[src/rtl/tros_readout_pkg.sv]
// Shared types and helpers for the ring-oscillator readout serializer.
package tros_readout_pkg;

  typedef enum logic [1:0] {
    IDLE = 2'd0,
    LOAD = 2'd1,
    SEND = 2'd2,
    GAP  = 2'd3
  } state_t;

  // Manchester half-bit phase: first half carries the bit, second half its inverse
  localparam logic PHASE_DATA = 1'b0;
  localparam logic PHASE_INV  = 1'b1;

  localparam logic [3:0] DEFAULT_PREAMBLE = 4'b1010;

  function automatic int unsigned ch_width(input int unsigned n);
    return (n <= 1) ? 1 : $clog2(n);
  endfunction

endpackage

[src/rtl/tros_sync_edge.sv]
// Multi-stage synchroniser followed by a rising-edge pulse detector.
module tros_sync_edge #(
  parameter int unsigned STAGES = 2
) (
  input  logic clk,
  input  logic rst_n,
  input  logic en,
  input  logic d,
  output logic rise_c
);

  // sh[STAGES-1] is the synchronised level, sh[STAGES] its previous value
  logic [STAGES:0] sh;

  always_ff @(posedge clk or negedge rst_n) begin
    if (!rst_n) begin
      sh <= '0;
    end else if (en) begin
      sh <= {sh[STAGES-1:0], d};
    end
  end

  assign rise_c = sh[STAGES-1] & ~sh[STAGES];

endmodule

[src/rtl/tros_readout_serializer.sv]
// Framed Manchester serializer for N_CH latched oscillator counts, single or scan mode.
// Define TROS_READOUT_PARITY_EN to append an even-parity bit over ch_id and data.
module tros_readout_serializer
  import tros_readout_pkg::*;
#(
  parameter int unsigned       N_CH        = 4,
  parameter int unsigned       CNT_W       = 20,
  parameter int unsigned       PRE_W       = 4,
  parameter logic [PRE_W-1:0]  PREAMBLE    = PRE_W'(DEFAULT_PREAMBLE),
  parameter int unsigned       SYNC_STAGES = 2,
  parameter int unsigned       GAP_BITS    = 2,
  localparam int unsigned      CH_W        = ch_width(N_CH)
) (
  input  logic                  clk,
  input  logic                  rst_n,
  input  logic                  ena,
  input  logic                  send_req,
  input  logic                  scan_mode,
  input  logic [CH_W-1:0]       ch_sel,
  input  logic [N_CH*CNT_W-1:0] cnt_bus,
  output logic                  tx_data,
  output logic                  tx_valid,
  output logic                  busy,
  output logic                  frame_done,
  output logic                  scan_done
);

`ifdef TROS_READOUT_PARITY_EN
  localparam int unsigned PAR_W = 1;
`else
  localparam int unsigned PAR_W = 0;
`endif
  localparam int unsigned F        = PRE_W + CH_W + CNT_W + PAR_W;
  localparam int unsigned BIT_W    = $clog2(F);
  localparam int unsigned GAP_W    = $clog2(2 * GAP_BITS);
  // GAP plus the LOAD cycle together keep the line idle for 2*GAP_BITS cycles
  localparam int unsigned GAP_LAST = 2 * GAP_BITS - 2;

  state_t            state, state_nxt;
  logic [F-1:0]      shreg, shreg_nxt;
  logic [BIT_W-1:0]  bit_cnt, bit_cnt_nxt;
  logic              half, half_nxt;
  logic [GAP_W-1:0]  gap_cnt, gap_cnt_nxt;
  logic [CH_W-1:0]   idx, idx_nxt;
  logic              scan_r, scan_nxt;
  logic              tx_data_nxt, tx_valid_nxt, busy_nxt;
  logic              frame_done_nxt, scan_done_nxt;
  logic              rise_c;
  logic [CNT_W-1:0]  data_c;
  logic [F-1:0]      frame_c;

  tros_sync_edge #(
    .STAGES (SYNC_STAGES)
  ) u_sync_edge (
    .clk    (clk),
    .rst_n  (rst_n),
    .en     (ena),
    .d      (send_req),
    .rise_c (rise_c)
  );

  // Channel select; an index beyond N_CH yields an all-zero count
  always_comb begin
    data_c = '0;
    for (int i = 0; i < N_CH; i++) begin
      if (idx == CH_W'(i)) data_c = cnt_bus[i*CNT_W +: CNT_W];
    end
`ifdef TROS_READOUT_PARITY_EN
    frame_c = {PREAMBLE, idx, data_c, ^{idx, data_c}};
`else
    frame_c = {PREAMBLE, idx, data_c};
`endif
  end

  always_ff @(posedge clk or negedge rst_n) begin
    if (!rst_n) begin
      state      <= IDLE;
      shreg      <= '0;
      bit_cnt    <= '0;
      half       <= PHASE_DATA;
      gap_cnt    <= '0;
      idx        <= '0;
      scan_r     <= 1'b0;
      tx_data    <= 1'b0;
      tx_valid   <= 1'b0;
      busy       <= 1'b0;
      frame_done <= 1'b0;
      scan_done  <= 1'b0;
    end else if (ena) begin
      state      <= state_nxt;
      shreg      <= shreg_nxt;
      bit_cnt    <= bit_cnt_nxt;
      half       <= half_nxt;
      gap_cnt    <= gap_cnt_nxt;
      idx        <= idx_nxt;
      scan_r     <= scan_nxt;
      tx_data    <= tx_data_nxt;
      tx_valid   <= tx_valid_nxt;
      busy       <= busy_nxt;
      frame_done <= frame_done_nxt;
      scan_done  <= scan_done_nxt;
    end
  end

  // Output registers hold the half-bit shown during the cycle after the edge
  always_comb begin
    state_nxt      = state;
    shreg_nxt      = shreg;
    bit_cnt_nxt    = bit_cnt;
    half_nxt       = half;
    gap_cnt_nxt    = gap_cnt;
    idx_nxt        = idx;
    scan_nxt       = scan_r;
    tx_data_nxt    = 1'b0;
    tx_valid_nxt   = 1'b0;
    busy_nxt       = busy;
    frame_done_nxt = 1'b0;
    scan_done_nxt  = 1'b0;

    case (state)
      IDLE: begin
        busy_nxt = 1'b0;
        if (rise_c) begin
          state_nxt = LOAD;
          scan_nxt  = scan_mode;
          idx_nxt   = scan_mode ? '0 : ch_sel;
          busy_nxt  = 1'b1;
        end
      end
      LOAD: begin
        shreg_nxt    = frame_c;
        bit_cnt_nxt  = '0;
        half_nxt     = PHASE_DATA;
        tx_data_nxt  = frame_c[F-1];
        tx_valid_nxt = 1'b1;
        state_nxt    = SEND;
      end
      SEND: begin
        tx_valid_nxt = 1'b1;
        if (half == PHASE_DATA) begin
          half_nxt    = PHASE_INV;
          tx_data_nxt = ~shreg[F-1];
        end else if (bit_cnt == BIT_W'(F - 1)) begin
          tx_valid_nxt   = 1'b0;
          frame_done_nxt = 1'b1;
          if (!scan_r || (idx == CH_W'(N_CH - 1))) begin
            scan_done_nxt = 1'b1;
            busy_nxt      = 1'b0;
            state_nxt     = IDLE;
          end else begin
            gap_cnt_nxt = '0;
            state_nxt   = GAP;
          end
        end else begin
          shreg_nxt   = {shreg[F-2:0], 1'b0};
          bit_cnt_nxt = bit_cnt + BIT_W'(1);
          half_nxt    = PHASE_DATA;
          tx_data_nxt = shreg[F-2];
        end
      end
      GAP: begin
        if (gap_cnt == GAP_W'(GAP_LAST)) begin
          idx_nxt   = idx + CH_W'(1);
          state_nxt = LOAD;
        end else begin
          gap_cnt_nxt = gap_cnt + GAP_W'(1);
        end
      end
      default: state_nxt = IDLE;
    endcase
  end

endmodule

[config.mk]
export PLATFORM = ihp-sg13g2
export DESIGN_NAME = tros_readout_serializer
export DESIGN_NICKNAME = d
export VERILOG_FILES = /design/src/rtl/tros_readout_pkg.sv /design/src/rtl/tros_sync_edge.sv /design/src/rtl/tros_readout_serializer.sv
export SDC_FILE = /design/constraint.sdc
export NUM_CORES = 1
export LEC_CHECK = 0
export BUFFER_PORTS_ARGS = -buffer_cell sg13g2_buf_2
export CAP_MARGIN = 0
export CORE_AREA = 18 18 124 127
export CTS_CLUSTER_SIZE = 6
export DETAILED_ROUTE_END_ITERATION = 16
export DIE_AREA = 0 0 142 145
export HOLD_SLACK_MARGIN = 0.15
export PLACE_DENSITY = 0.77
export SETUP_SLACK_MARGIN = 0.02
export SYNTH_ARGS = -nofsm -noshare
export SYNTH_HDL_FRONTEND = slang
export SYNTH_HIERARCHICAL = 1
export SYNTH_SLANG_ARGS = --single-unit
export TNS_END_PERCENT = 50
[constraint.sdc]
create_clock -name clk -period 1.05 [get_ports clk]
set_input_delay 0.1575 -clock clk [delete_from_list [all_inputs] [get_ports clk]]
set_output_delay 0.1575 -clock clk [all_outputs]
set_load 0.02 [all_outputs]
### Word level (Yosys, flattened, before mapping)

Index checks and enable logic that the tools add are counted.

| storage, ports and cells | value |
|---|---|
| output and inout bits | 5 |
| input bits | 87 |
| register bits after elaboration | 47 |
| word-level logic and storage cells | 95 |

| cells by class | value |
|---|---|
| eq/ne operators | 16 |
| mux-type cells | 45 |
| bitwise gates (word level) | 3 |
| reductions and logical operators | 15 |
| add/subtract/negate cells | 3 |

Operator list:

| cell | number |
|---|---|
| 20-bit two-way mux | 4 |
| 26-bit two-way mux | 2 |
| 26-bit case mux with 2 select lines | 1 |
| 2-bit two-way mux | 12 |
| 1-bit two-way mux | 16 |
| 2-bit inequality test, second input constant | 8 |
| 2-bit equality test, second input constant | 5 |
| 5-bit two-way mux | 2 |
| 5-bit case mux with 2 select lines | 1 |
| 5-bit AND reduction | 2 |
| 1-bit case mux with 2 select lines | 4 |
| 2-bit case mux with 2 select lines | 2 |
| 2-bit case mux with 4 select lines | 1 |
| 4-bit AND reduction | 2 |
| 2-bit nonzero test | 4 |
| 6-bit AND reduction | 1 |
| 5-bit by 1-bit adder with 5-bit output, second input constant | 1 |
| 5-bit equality test, second input constant | 1 |
| 2-bit by 1-bit adder with 2-bit output, second input constant | 2 |
| 2-bit by 1-bit equality test with 1-bit output, second input constant | 2 |
| 2-bit zero test | 2 |
| 3-bit AND reduction | 1 |
| 1-bit NOT | 2 |
| 2-bit AND reduction | 1 |
| 3 further kinds | 3 |

### Longest topological paths before layout

Gate-level depths: netlist of the first run.

| depth | value |
|---|---|
| depth after elaboration | 6 |
| depth in mapped cells | 7 |
| mapped depth without buffers | 5 |

### Hierarchy

The synthesis of the first run kept the hierarchy.

Modules (own cells, without submodules):

| module | seq. area each (µm²) | instances | area an instance (µm²) | cells each |
|---|---|---|---|---|
| tros_readout_serializer | 2155.5 | 1 | 5120.0 | 244 |
| tros_sync_edge | 147.0 | 1 | 210.5 | 7 |

### Worst setup path after synthesis of the first run

OpenSTA, ideal clock, no wires.

| path | value |
|---|---|
| path kind | register -> register |
| start point | reg state[0] |
| end point | reg shreg[25] |
| period minus slack after synthesis | 1005 ps |
| setup time | 122 ps |
| slack | 45 ps |
| stages on the path, launching flop included | 8 |
| data arrival time | 883 ps |
| path buffers | 3 |
| required time | 928 ps |
| cell sequence | dfrbpq_1 buf_8 nor2b_1 and2_1 a21o_1 buf_8 buf_16 mux2_1 |

| between the ends | value |
|---|---|
| word-level cells in the longest chain between the ends | 3 |
| elaborated cells on any way between the ends | 7 |
| those cells by class | 4 x eq/ne; 1 x mux; 2 x reduce/logical |

RTL lines:

| element | RTL line | source |
|---|---|---|
| start: declaration | tros_readout_serializer.sv:39 | `state_t state, state_nxt;` |
| start signal: assignment | tros_readout_serializer.sv:90 | `state <= state_nxt;` |
| 2-bit equality test / 2-bit by 1-bit equality test with 1-bit output (equally long branches) | tros_readout_serializer.sv:120 | `case (state)` |
| 2-bit inequality test (no source line) / 2-bit nonzero test (equally long branches) | - |  |
| 4-bit AND reduction (no source line) | - |  |
| end signal: assignment | tros_readout_serializer.sv:91 | `shreg <= shreg_nxt;` |
| end: declaration | tros_readout_serializer.sv:40 | `logic [F-1:0] shreg, shreg_nxt;` |

Parallel ways exist; a longest one is shown, timed or not.
A chain may end at the register's enable or synchronous reset.

### Final worst setup path of the first run

| path | value |
|---|---|
| start point | reg bit_cnt[2] |
| end point | reg shreg[21] |

| between the ends | value |
|---|---|
| word-level cells in the longest chain between the ends | 3 |

RTL lines:

| element | RTL line | source |
|---|---|---|
| start: declaration | tros_readout_serializer.sv:41 | `logic [BIT_W-1:0] bit_cnt, bit_cnt_nxt;` |
| start signal: assignment | tros_readout_serializer.sv:92 | `bit_cnt <= bit_cnt_nxt;` |
| 5-bit equality test | tros_readout_serializer.sv:143 | `end else if (bit_cnt == BIT_W'(F - 1)) begin` |
| 2-bit inequality test (no source line) | - |  |
| 4-bit AND reduction (no source line) | - |  |

Every way passes these cells.

==> results of run 1 <==
==> Yosys cell counts (2+ instances only) <==
| library cell | instances |
|---|---|
| a21oi_1 | 13 |
| a221oi_1 | 2 |
| nand3_1 | 3 |
| nor3_1 | 3 |
| o21ai_1 | 16 |
| mux2_1 | 49 |
| nor2b_2 | 2 |
| buf_1 | 4 |
| nand3b_1 | 2 |
| mux4_1 | 20 |
| and2_1 | 7 |
| nor2b_1 | 7 |
| a22oi_1 | 7 |
| inv_1 | 16 |
| buf_16 | 3 |
| buf_8 | 5 |
| buf_2 | 4 |
| nand4_1 | 2 |
| dfrbpq_1 | 47 |
| a21o_1 | 3 |
| nand2b_1 | 4 |
| nand2_1 | 16 |
| nor2_1 | 8 |
==> worst max-delay path by stage <==
stage / from / endpoint / slack (ps) / cells after the start
after floorplan: state[0] / shreg[25] / 40 / 7
after global routing: bit_cnt[2] / shreg[21] / -50 / 6
after global placement: ena / idx[0] / -20 / 6
after detailed placement: idx[0] / shreg[3] / -170 / 5
after CTS: u_sync_edge/sh[1] / idx[0] / 10 / 5
final: bit_cnt[2] / shreg[21] / -9 / 6
==> worst max-delay path, delay by kind of cell, from the launching register on <==
kind | cells | cell delay [ps]
AO/OA/AOI/OAI | 1 | 150
buffers and inverters | 2 | 190
flip-flops | 1 | 180
AND/OR/NAND/NOR | 2 | 290
multiplexers | 1 | 140
==> registers in the layout, summed over array words and instances, names as in the netlist <==
name,cells
state,2
busy,1
gap_cnt,2
u_sync_edge/sh,3
bit_cnt,5
frame_done,1
tx_valid,1
scan_done,1
scan_r,1
shreg,26
idx,2
tx_data,1
half,1
==> routing by layer <==
metal / part of all wire (%) / vias up / GRT usage [%] / wire length [um]
Metal1: - / 1268 / - / -
Metal2: 57 / 1056 / 19.86 / 6336
Metal3: 41 / 40 / 10.45 / 4574
Metal4: 1.9 / 0 / 0 / 214
Metal5: 0 / - / 0 / 0
==> layout make-up <==
type	instances	area, um^2	share of cell area (%)
clock buffers	9	130.6	1.924
inverters	16	87.09	1.283
repair buffers	153	1609	23.70
clock inverters	1	5.443	0.08017
multi-input cells	171	2645	38.96
flip-flops and latches	47	2312	34.05
==> where the power goes <==
part / internal [mW] / switching, mW
Clock: 0.318 / 0.383
Combinational: 1.86 / 0.981
Sequential: 3.17 / 0.238
Total: 5.35 / 1.60
==> through the flow <==
step | TNS, ps | cell area, um^2
3_3_place_gp | -22.96 | 6389
4_1_cts | 0 | 6603
6_report | -22.70 | 6789
3_5_place_dp | -836.2 | 6396
2_1_floorplan | 0 | 5331
5_1_grt | -647.5 | 6789
==> logic make-up after synthesis <==
group | count (synthesis) | synth area share [%]
AO/OA/AOI/OAI | 41 | 7.620
buffers and inverters | 33 | 7.897
flip-flops | 47 | 43.19
multiplexers | 69 | 30.97
AND/OR/NAND/NOR | 61 | 10.31
==> repair_timing <==
item,4_1_cts,5_1_grt
hold endpoints to repair,2,2
pin swaps,0,5
resized for setup,9,20
setup endpoints to repair,35,36
setup buffers,0,8
hold buffers,2,1
cloned,0,0
==> out/results.ini, run 1 <==
[status]
status = finished, violations left
violations = negative setup slack

[clock_network]
root_buffer = buf_4
clkSinkCount = 47
cts_tree = built
cts_buffers = 9
clkSlewWorstSetupHoldPaths_ps = 50
insertion_delay_ps = 230
clockBufferDepth = 2
h-tree-depth = 3

[synthesis]
syn_nets = 338
yosysTopAreaCell = dfrbpq_1
yosys_warnings = 4
synth_ff_type = dfrbpq_1
avgSynthCellArea_um2 = 21.24
synth_seq_cells = 47
syn_inst = 251
yosysTopAreaCellShare_pct = 43.19
ys_top_cells_by_area = dfrbpq_1 43%, mux2_1 17%, mux4_1 14%, o21ai_1 2.7%, buf_16 2.6%
synth_area_um2 = 5331
ys_seq_area_share_pct = 43.19
ys_types = 31

[timing]
drv_slew = 0
slew_headroom_pct = 90.30
fin_crit_sh_pct = 100.8
tightestPinTransition_ps = 243.1
worst_slack_ps = -8.678
drv_fanout = 0
fin_worst_skew_ps = 7.564
rsz0062_at_grt = true
clock.fmax_mhz = 944.6
setup_viol = 6
hold_viol_final = 0
min_period_ps = 1059
whs_ps = 246.0

[detailed_routing]
viasPerCell = 5.955
drt-initial-drc-count = 152
vias = 2364
dr.pass1.iters = 4
wl_per_cell_um = 28.02
wirelength_um = 11130
postRouteAntennaNets = 0
remaining_drc_errors = 0

[critical_path]
reg2reg_from = bit_cnt[2]
crit_top_cell = buf_2
r2r_end = shreg[21]
cp_slowest_cell = dfrbpq_1
crit_fanout = 3
arrival_ps = 1170
slowest_delay_ps = 180
end_kind = flop
critPathLaunchType = flop
reg2regPathDepth = 6
r2r_slack_ps = -9
critical_path_class = reg2reg
critPathRequiredTime_ps = 1160
path_cells = nand2b_2 -> or3_1 -> a21o_1 -> buf_2 -> buf_2 -> mux2_1

[cells_and_area]
final_common_cell = buf_2
area.growth.synth_to_final_pct = 27.37
finalNonFillerCells = 397
fin_nets = 485
n_fill_cell = 564
drive_gt1_share_pct = 35.77
final_util_pct = 60.75
n_antenna_cell = 0
final_cell_mix = 103 x buf_2, 49 x mux2_1, 42 x dfrbpq_1, 33 x buf_1, 20 x mux4_1

[placed_design]
placed_cells = 376
place_ws_ps = -168.4
gp_congestion = 0.5610
io_buffers = 91
dp_hpwl_um = 9055

[floorplanning]
rows = 28
die_h_um = 145
die_area_um2 = 20590
num_io_pins = 92
initial_core_util_pct = 47.69
n_tap_cell = 0
fp.dieW_um = 142
coreArea_um2 = 11180

[worst_hold_path]
hp-class = in2reg
holdPathStages = 5
min_from = ena
holdPathEnd = bit_cnt[3]

[flow_run]
max-cap-violations = 0

[power]
fin_total_pwr_mw = 6.955
p_leak_nw = 326.1
pwr_density_cell_nw_per_um2 = 1024
irDropWorstVdd_mv = 10.38

[global_route]
grt_max_degree = 9
antenna_found_initial = 0
grt_pass1_wl_um = 16820
grt_usage_pct = 7.333
grt_pass1_vias = 2457
gr-total-overflow = 0

Power figures use the tool's default switching activity.
==> run 2: changes to the inputs <==
--- a/config.mk
+++ b/config.mk
@@ -5,12 +5,12 @@
 export SDC_FILE = /design/constraint.sdc
 export NUM_CORES = 1
 export LEC_CHECK = 0
-export BUFFER_PORTS_ARGS = -buffer_cell sg13g2_buf_2
 export CAP_MARGIN = 0
-export CORE_AREA = 18 18 124 127
+export CORE_AREA = 18 18 116 119
 export CTS_CLUSTER_SIZE = 6
 export DETAILED_ROUTE_END_ITERATION = 16
-export DIE_AREA = 0 0 142 145
+export DIE_AREA = 0 0 134 137
+export DONT_BUFFER_PORTS = 1
 export HOLD_SLACK_MARGIN = 0.15
 export PLACE_DENSITY = 0.77
 export SETUP_SLACK_MARGIN = 0.02
==> run 2 against run 1 <==
- clock power hardly changed
- utilization is 0.52 points lower
- highest routed layer unchanged
- combinational power is 13% lower
- first-iteration DRC count is 2.0% higher
- total power is 5.1% lower
- via count is 15% lower
- sequential power hardly changed
- fmax is 5.5% higher
- the run now ends clean
==> out/results.ini, run 2 (synthesis gave the netlist of run 1 again) <==
[timing]
hold_viol_final = 0  ; unchanged
min_period_ps = 1004  ; was 1059 ps
clock.fmax_mhz = 996.1  ; was 944.6 MHz
setup_viol = 0  ; was 6
rsz0062_at_grt = true  ; unchanged
drv_fanout = 0  ; unchanged
tightestPinTransition_ps = 165.8  ; was 243.1 ps
whs_ps = 17.52  ; was 246.0 ps
fin_crit_sh_pct = 95.61  ; was 100.8%
worst_slack_ps = 46.06  ; was -8.678 ps
slew_headroom_pct = 93.39  ; was 90.30%
fin_worst_skew_ps = 8.077  ; was 7.564 ps
fin_tns_setup_ps = 0  ; was -22.70 ps
drv_slew = 0  ; unchanged

[detailed_routing]
top_layer_used = Metal4  ; unchanged
drt-metal2-wl_um = 5264  ; was 6336 um
wirelength_um = 9513  ; was 11130 um
remaining_drc_errors = 0  ; unchanged
vias = 1998  ; was 2364
viasPerCell = 6.913  ; was 5.955
postRouteAntennaNets = 0  ; unchanged
drt-initial-drc-count = 155  ; was 152
metal3WireLength_um = 4013  ; was 4574 um
dr.pass1.iters = 4  ; unchanged
wl_per_cell_um = 32.92  ; was 28.02 um
metal4_length_um = 235  ; was 214 um

[floorplanning]
initial_core_util_pct = 55.67  ; was 47.69%
n_tap_cell = 0  ; unchanged
coreArea_um2 = 9576  ; was 11180 um^2
fp.dieW_um = 134  ; was 142 um
die_area_um2 = 18360  ; was 20590 um^2
die_h_um = 137  ; was 145 um
num_io_pins = 92  ; unchanged
rows = 26  ; was 28

[placed_design]
dp_hpwl_um = 7211  ; was 9055 um
io_buffers = 0  ; was 91
placed_cells = 266  ; was 376
place_ws_ps = -56.58  ; was -168.4 ps
gp_congestion = 0.4721  ; was 0.5610

[critical_path]
r2r_end = shreg[13]  ; was shreg[21]
critPathRequiredTime_ps = 1160  ; about the same
reg2regPathDepth = 7  ; was 6
slowest_delay_ps = 180  ; about the same
path_cells = buf_2 -> nor2b_2 -> and2_1 -> a21o_1 -> buf_8 -> buf_16 -> mux2_1  ; was nand2b_2 -> or3_1 -> a21o_1 -> buf_2 -> buf_2 -> mux2_1
reg2reg_from = state[0]  ; was bit_cnt[2]
cp_slowest_cell = dfrbpq_1  ; unchanged
critPathLaunchType = flop  ; unchanged
r2r_slack_ps = 50  ; was -9 ps
end_kind = flop  ; unchanged
arrival_ps = 1120  ; was 1170 ps
critical_path_class = reg2reg  ; unchanged
crit_fanout = 8  ; was 3

[cells_and_area]
final_common_cell = mux2_1  ; was buf_2
largest_reg_flops = 26  ; unchanged
drive_gt1_share_pct = 14.19  ; was 35.77%
final_cell_mix = 49 x mux2_1, 44 x dfrbpq_1, 20 x mux4_1, 18 x buf_1, 17 x inv_1  ; was 103 x buf_2, 49 x mux2_1, 42 x dfrbpq_1, 33 x buf_1, 20 x mux4_1
n_fill_cell = 447  ; was 564
reg_top3 = shreg: 26 flops, bit_cnt: 5 flops, u_sync_edge/sh: 3 flops  ; unchanged
multiInputGateArea_um2 = 2622  ; was 2645 um^2
regArea_um2 = 2308  ; was 2312 um^2
n_antenna_cell = 0  ; unchanged
final_util_pct = 60.23  ; was 60.75%
top_register = shreg  ; unchanged
finalNonFillerCells = 289  ; was 397
fin_nets = 377  ; was 485
area.growth.synth_to_final_pct = 8.203  ; was 27.37%

[clock_network]
cts_buffers = 9  ; unchanged
clkSlewWorstSetupHoldPaths_ps = 50  ; about the same
root_buffer = buf_4  ; unchanged
cts_tree = built  ; unchanged
insertion_delay_ps = 230  ; about the same
clockBufferDepth = 2  ; unchanged
hold_buffers = 6  ; was 2
h-tree-depth = 3  ; unchanged
clkSinkCount = 47  ; unchanged

[global_route]
antenna_found_initial = 0  ; unchanged
grt_usage_pct = 7.263  ; was 7.333%
grt_pass1_wl_um = 14770  ; was 16820 um
grt_pass1_vias = 2153  ; was 2457
grt_max_degree = 48  ; was 9
gr-total-overflow = 0  ; unchanged

[power]
pwr_density_cell_nw_per_um2 = 1145  ; was 1024 nW/um^2
p_leak_nw = 284.2  ; was 326.1 nW
irDropWorstVdd_mv = 10.94  ; was 10.38 mV

[worst_hold_path]
hp-class = in2async  ; was in2reg

[status]
status = completed  ; was finished, violations left

[flow_run]
max-cap-violations = 0  ; unchanged

-- run 2: per-stage QoR --
| step | power, mW | instance area [um^2] |
|---|---|---|
| floorplan | 5.434 | 5331 |
| global placement | 5.725 | 5376 |
| detailed placement | 5.774 | 5376 |
| CTS | 6.552 | 5668 |
| global route | 6.919 | 5768 |
| finish | 6.603 | 5768 |
-- run 2: how the worst max path moves through the flow --
stage / from / end / slack [ps] / depth (start not counted)
after floorplan: state[0] / shreg[25] / 40 / 7
after global placement: idx[0] / shreg[18] / 2 / 4
after CTS: state[0] / idx[0] / 20 / 6
after global routing: bit_cnt[2] / state[0] / -10 / 5
after detailed placement: state[0] / shreg[16] / -60 / 5
final: state[0] / shreg[13] / 50 / 7
-- run 2: repair_timing --
action / CTS / global route
endpoints found under the setup margin: 21 / 33
resized for setup: 7 / 12
setup buffers: 4 / 3
hold endpoints to repair: 63 / 59
pin swaps: 0 / 3
-- run 2: cell type report --
| class | instances | share of cell area, % |
|---|---|---|
| Timing Repair Buffer | 45 | 10.66 |
| Inverter | 16 | 1.510 |
| Multi-Input combinational cell | 171 | 45.45 |
| Clock buffer | 9 | 2.265 |
| Sequential cell | 47 | 40.01 |
| Clock inverter | 1 | 0.09437 |
-- run 2: worst max-delay path, delay by kind of cell (launching register included) --
kind / cells / cell delay (ps)
multiplexers: 1 / 160
buffers and inverters: 3 / 270
AND/OR/NAND/NOR: 2 / 190
AO/OA/AOI/OAI: 1 / 90
flip-flops: 1 / 180
-- run 2: layer usage --
layer | vias up | GRT usage (%)
Metal3 | 50 | 10.90
Metal1 | 1059 | -
Metal5 | - | 0
Metal4 | 0 | 0.1496
Metal2 | 889 | 18.85
-- run 2: where the power goes --
part	switching [mW]	internal [mW]	total, mW
registers	0.255	3.17	3.42
logic	0.835	1.64	2.48
clock network	0.382	0.318	0.700
total	1.47	5.13	6.60
==> run 3: changes to the inputs <==
--- a/config.mk
+++ b/config.mk
@@ -5,14 +5,15 @@
 export SDC_FILE = /design/constraint.sdc
 export NUM_CORES = 1
 export LEC_CHECK = 0
+export ABC_AREA = 0
 export CAP_MARGIN = 0
-export CORE_AREA = 18 18 116 119
+export CORE_AREA = 18 18 109 112
 export CTS_CLUSTER_SIZE = 6
 export DETAILED_ROUTE_END_ITERATION = 16
-export DIE_AREA = 0 0 134 137
+export DIE_AREA = 0 0 127 130
 export DONT_BUFFER_PORTS = 1
 export HOLD_SLACK_MARGIN = 0.15
-export PLACE_DENSITY = 0.77
+export PLACE_DENSITY = 0.84
 export SETUP_SLACK_MARGIN = 0.02
 export SYNTH_ARGS = -nofsm -noshare
 export SYNTH_HDL_FRONTEND = slang
==> constraint.sdc (replaced) <==
create_clock -name clk -period 1.2 [get_ports clk]
set_input_delay 0.18 -clock clk [delete_from_list [all_inputs] [get_ports clk]]
set_output_delay 0.18 -clock clk [all_outputs]
set_load 0.05 [all_outputs]
==> run 3 against run 2 <==
- the run now ends with max-fanout violations unresolved
- clock skew shrank 3.3 ps
- non-clock buffer count down 14
- register-to-register slack is essentially flat
==> out/results.ini, run 3 (synthesis gave the netlist of run 1 again) <==
[status]
status = finished, violations left  ; was completed
violations = max-fanout violations

[critical_path]
crit_fanout = 8  ; unchanged
reg2reg_from = bit_cnt[2]  ; was state[0]
critPathLaunchType = flop  ; unchanged
r2r_end = shreg[17]  ; was shreg[13]
r2r_slack_ps = 60  ; was 50 ps
end_kind = flop  ; unchanged
arrival_ps = 1260  ; was 1120 ps
reg2regPathDepth = 5  ; was 7
crit_start = bit_cnt[2]  ; was state[0]
critical_path_class = reg2reg  ; unchanged
critPathRequiredTime_ps = 1310  ; was 1160 ps
critPathCapture = shreg[17]  ; was shreg[13]

[clock_network]
clockBufferDepth = 2  ; unchanged
cts_setup_buffers = 0  ; was 4
cts_buffers = 9  ; unchanged
insertion_delay_ps = 230  ; about the same
cts_tree = built  ; unchanged
clkSinkCount = 47  ; unchanged
clkSlewWorstSetupHoldPaths_ps = 50  ; about the same
root_buffer = buf_4  ; unchanged
h-tree-depth = 3  ; unchanged

[power]
p_int_mw = 4.275  ; was 5.131 mW
pwr-share-clk_pct = 10.9  ; was 10.6%
p_leak_nw = 208.3  ; was 284.2 nW
p_sw_mw = 1.304  ; was 1.472 mW
pwr_density_cell_nw_per_um2 = 1017  ; was 1145 nW/um^2
p_seq_share_pct = 54.4  ; was 51.8%
fin_total_pwr_mw = 5.579  ; was 6.603 mW
p_sw_share_pct = 23.37  ; was 22.29%
irDropWorstVdd_mv = 5.562  ; was 10.94 mV
p_comb_share_pct = 34.7  ; was 37.6%

[timing]
min_period_ps = 1141  ; was 1004 ps
slew_headroom_pct = 89.70  ; was 93.39%
whs_ps = 161.4  ; was 17.52 ps
drv_slew = 0  ; unchanged
setup_viol = 0  ; unchanged
clock.fmax_mhz = 876.5  ; was 996.1 MHz
fin_worst_skew_ps = 4.735  ; was 8.077 ps
worst_slack_ps = 59.05  ; was 46.06 ps
tightestPinTransition_ps = 258.3  ; was 165.8 ps
fin_crit_sh_pct = 95.08  ; was 95.61%
drv_fanout = 1  ; was 0
hold_viol_final = 0  ; unchanged
fin_tns_setup_ps = 0  ; unchanged

[cells_and_area]
drive_gt1_share_pct = 9.091  ; was 14.19%
final_cell_mix = 49 x mux2_1, 47 x dfrbpq_1, 20 x mux4_1, 17 x inv_1  ; was 49 x mux2_1, 44 x dfrbpq_1, 20 x mux4_1, 18 x buf_1, 17 x inv_1
reg_top3 = shreg: 26 flops, bit_cnt: 5 flops, u_sync_edge/sh: 3 flops  ; unchanged
largest_reg_flops = 26  ; unchanged
fin_nets = 363  ; was 377
final_util_pct = 66.67  ; was 60.23%
area.growth.synth_to_final_pct = 2.927  ; was 8.203%
top_register = shreg  ; unchanged
n_antenna_cell = 0  ; unchanged
n_fill_cell = 365  ; was 447
final_common_cell = mux2_1  ; unchanged
multiInputGateArea_um2 = 2609  ; was 2622 um^2
regArea_um2 = 2302  ; was 2308 um^2

[detailed_routing]
metal4_length_um = 291  ; was 235 um
drt-initial-drc-count = 173  ; was 155
metal3WireLength_um = 3840  ; was 4013 um
vias = 1988  ; was 1998
wl_per_cell_um = 33.92  ; was 32.92 um
wirelength_um = 9327  ; was 9513 um
remaining_drc_errors = 0  ; unchanged
postRouteAntennaNets = 0  ; unchanged
dr.pass1.iters = 4  ; unchanged
viasPerCell = 7.229  ; was 6.913
top_layer_used = Metal4  ; unchanged
drt-metal2-wl_um = 5195  ; was 5264 um

[floorplanning]
die_area_um2 = 16510  ; was 18360 um^2
num_io_pins = 92  ; unchanged
fp.dieW_um = 127  ; was 134 um
rows = 24  ; was 26
die_h_um = 130  ; was 137 um
coreArea_um2 = 8230  ; was 9576 um^2
initial_core_util_pct = 64.77  ; was 55.67%
n_tap_cell = 0  ; unchanged

[worst_hold_path]
min_from = ch_sel[0]
hp-class = in2reg  ; was in2async

[flow_run]
max-cap-violations = 0  ; unchanged

[placed_design]
place_ws_ps = 14.73  ; was -56.58 ps
io_buffers = 0  ; unchanged
gp_congestion = 0.5230  ; was 0.4721
dp_hpwl_um = 7142  ; was 7211 um

[global_route]
gr-total-overflow = 0  ; unchanged
grt_max_degree = 48  ; unchanged
grt_pass1_wl_um = 14390  ; was 14770 um
grt_pass1_vias = 2058  ; was 2153
grt_usage_pct = 8.002  ; was 7.263%
antenna_found_initial = 0  ; unchanged

## run 3: how the worst min path moves through the flow
stage	to	slack, ps	cells after the start
after global routing	idx[0]	150	3
after global placement	tx_valid	280	1
after CTS	shreg[16]	60	0
after detailed placement	tx_valid	280	1
final	idx[0]	160	3
after floorplan	bit_cnt[0]	280	0
## run 3: cell type report
| type | instances | area share [%] |
|---|---|---|
| clock buffer | 9 | 2.381 |
| clock inverter | 1 | 0.09921 |
| inverter | 16 | 1.587 |
| multi-input combinational | 171 | 47.55 |
| sequential | 47 | 41.96 |
| timing repair buffer | 31 | 6.415 |
## run 3: power groups by stage
stage,Sequential [mW],Clock (mW),Combinational (mW)
4_1_cts,3.03,0.621,1.89
3_3_place_gp,3.06,0,1.81
5_1_grt,3.07,0.687,2.09
3_5_place_dp,3.06,0,1.87
6_report,3.03,0.609,1.94
2_1_floorplan,2.96,0,1.83
## run 3: critical path: stages (launching register included)
cell,delay (ps)
dfrbpq_1,210
nand2b_2,120
or3_1,190
a21o_2,220
buf_4,130
mux2_1,150
## run 3: stage by stage
stage               area (um^2)  instances
global placement           5171        256
finish                     5487        275
floorplan                  5331        251
global route               5487        275
detailed placement         5171        256
CTS                        5378        270
## run 3: routing by layer
metal	track usage, %	vias to the layer above
Metal1	-	1021
Metal2	21.54	899
Metal3	11.53	68
Metal4	0	0
Metal5	0	-
## run 3: timing repair
item | 4_1_cts | 5_1_grt
endpoints found under the hold margin | 61 | 49
endpoints found under the setup margin | 6 | 23
hold buffers | 4 | 3
gates resized for setup | 1 | 5
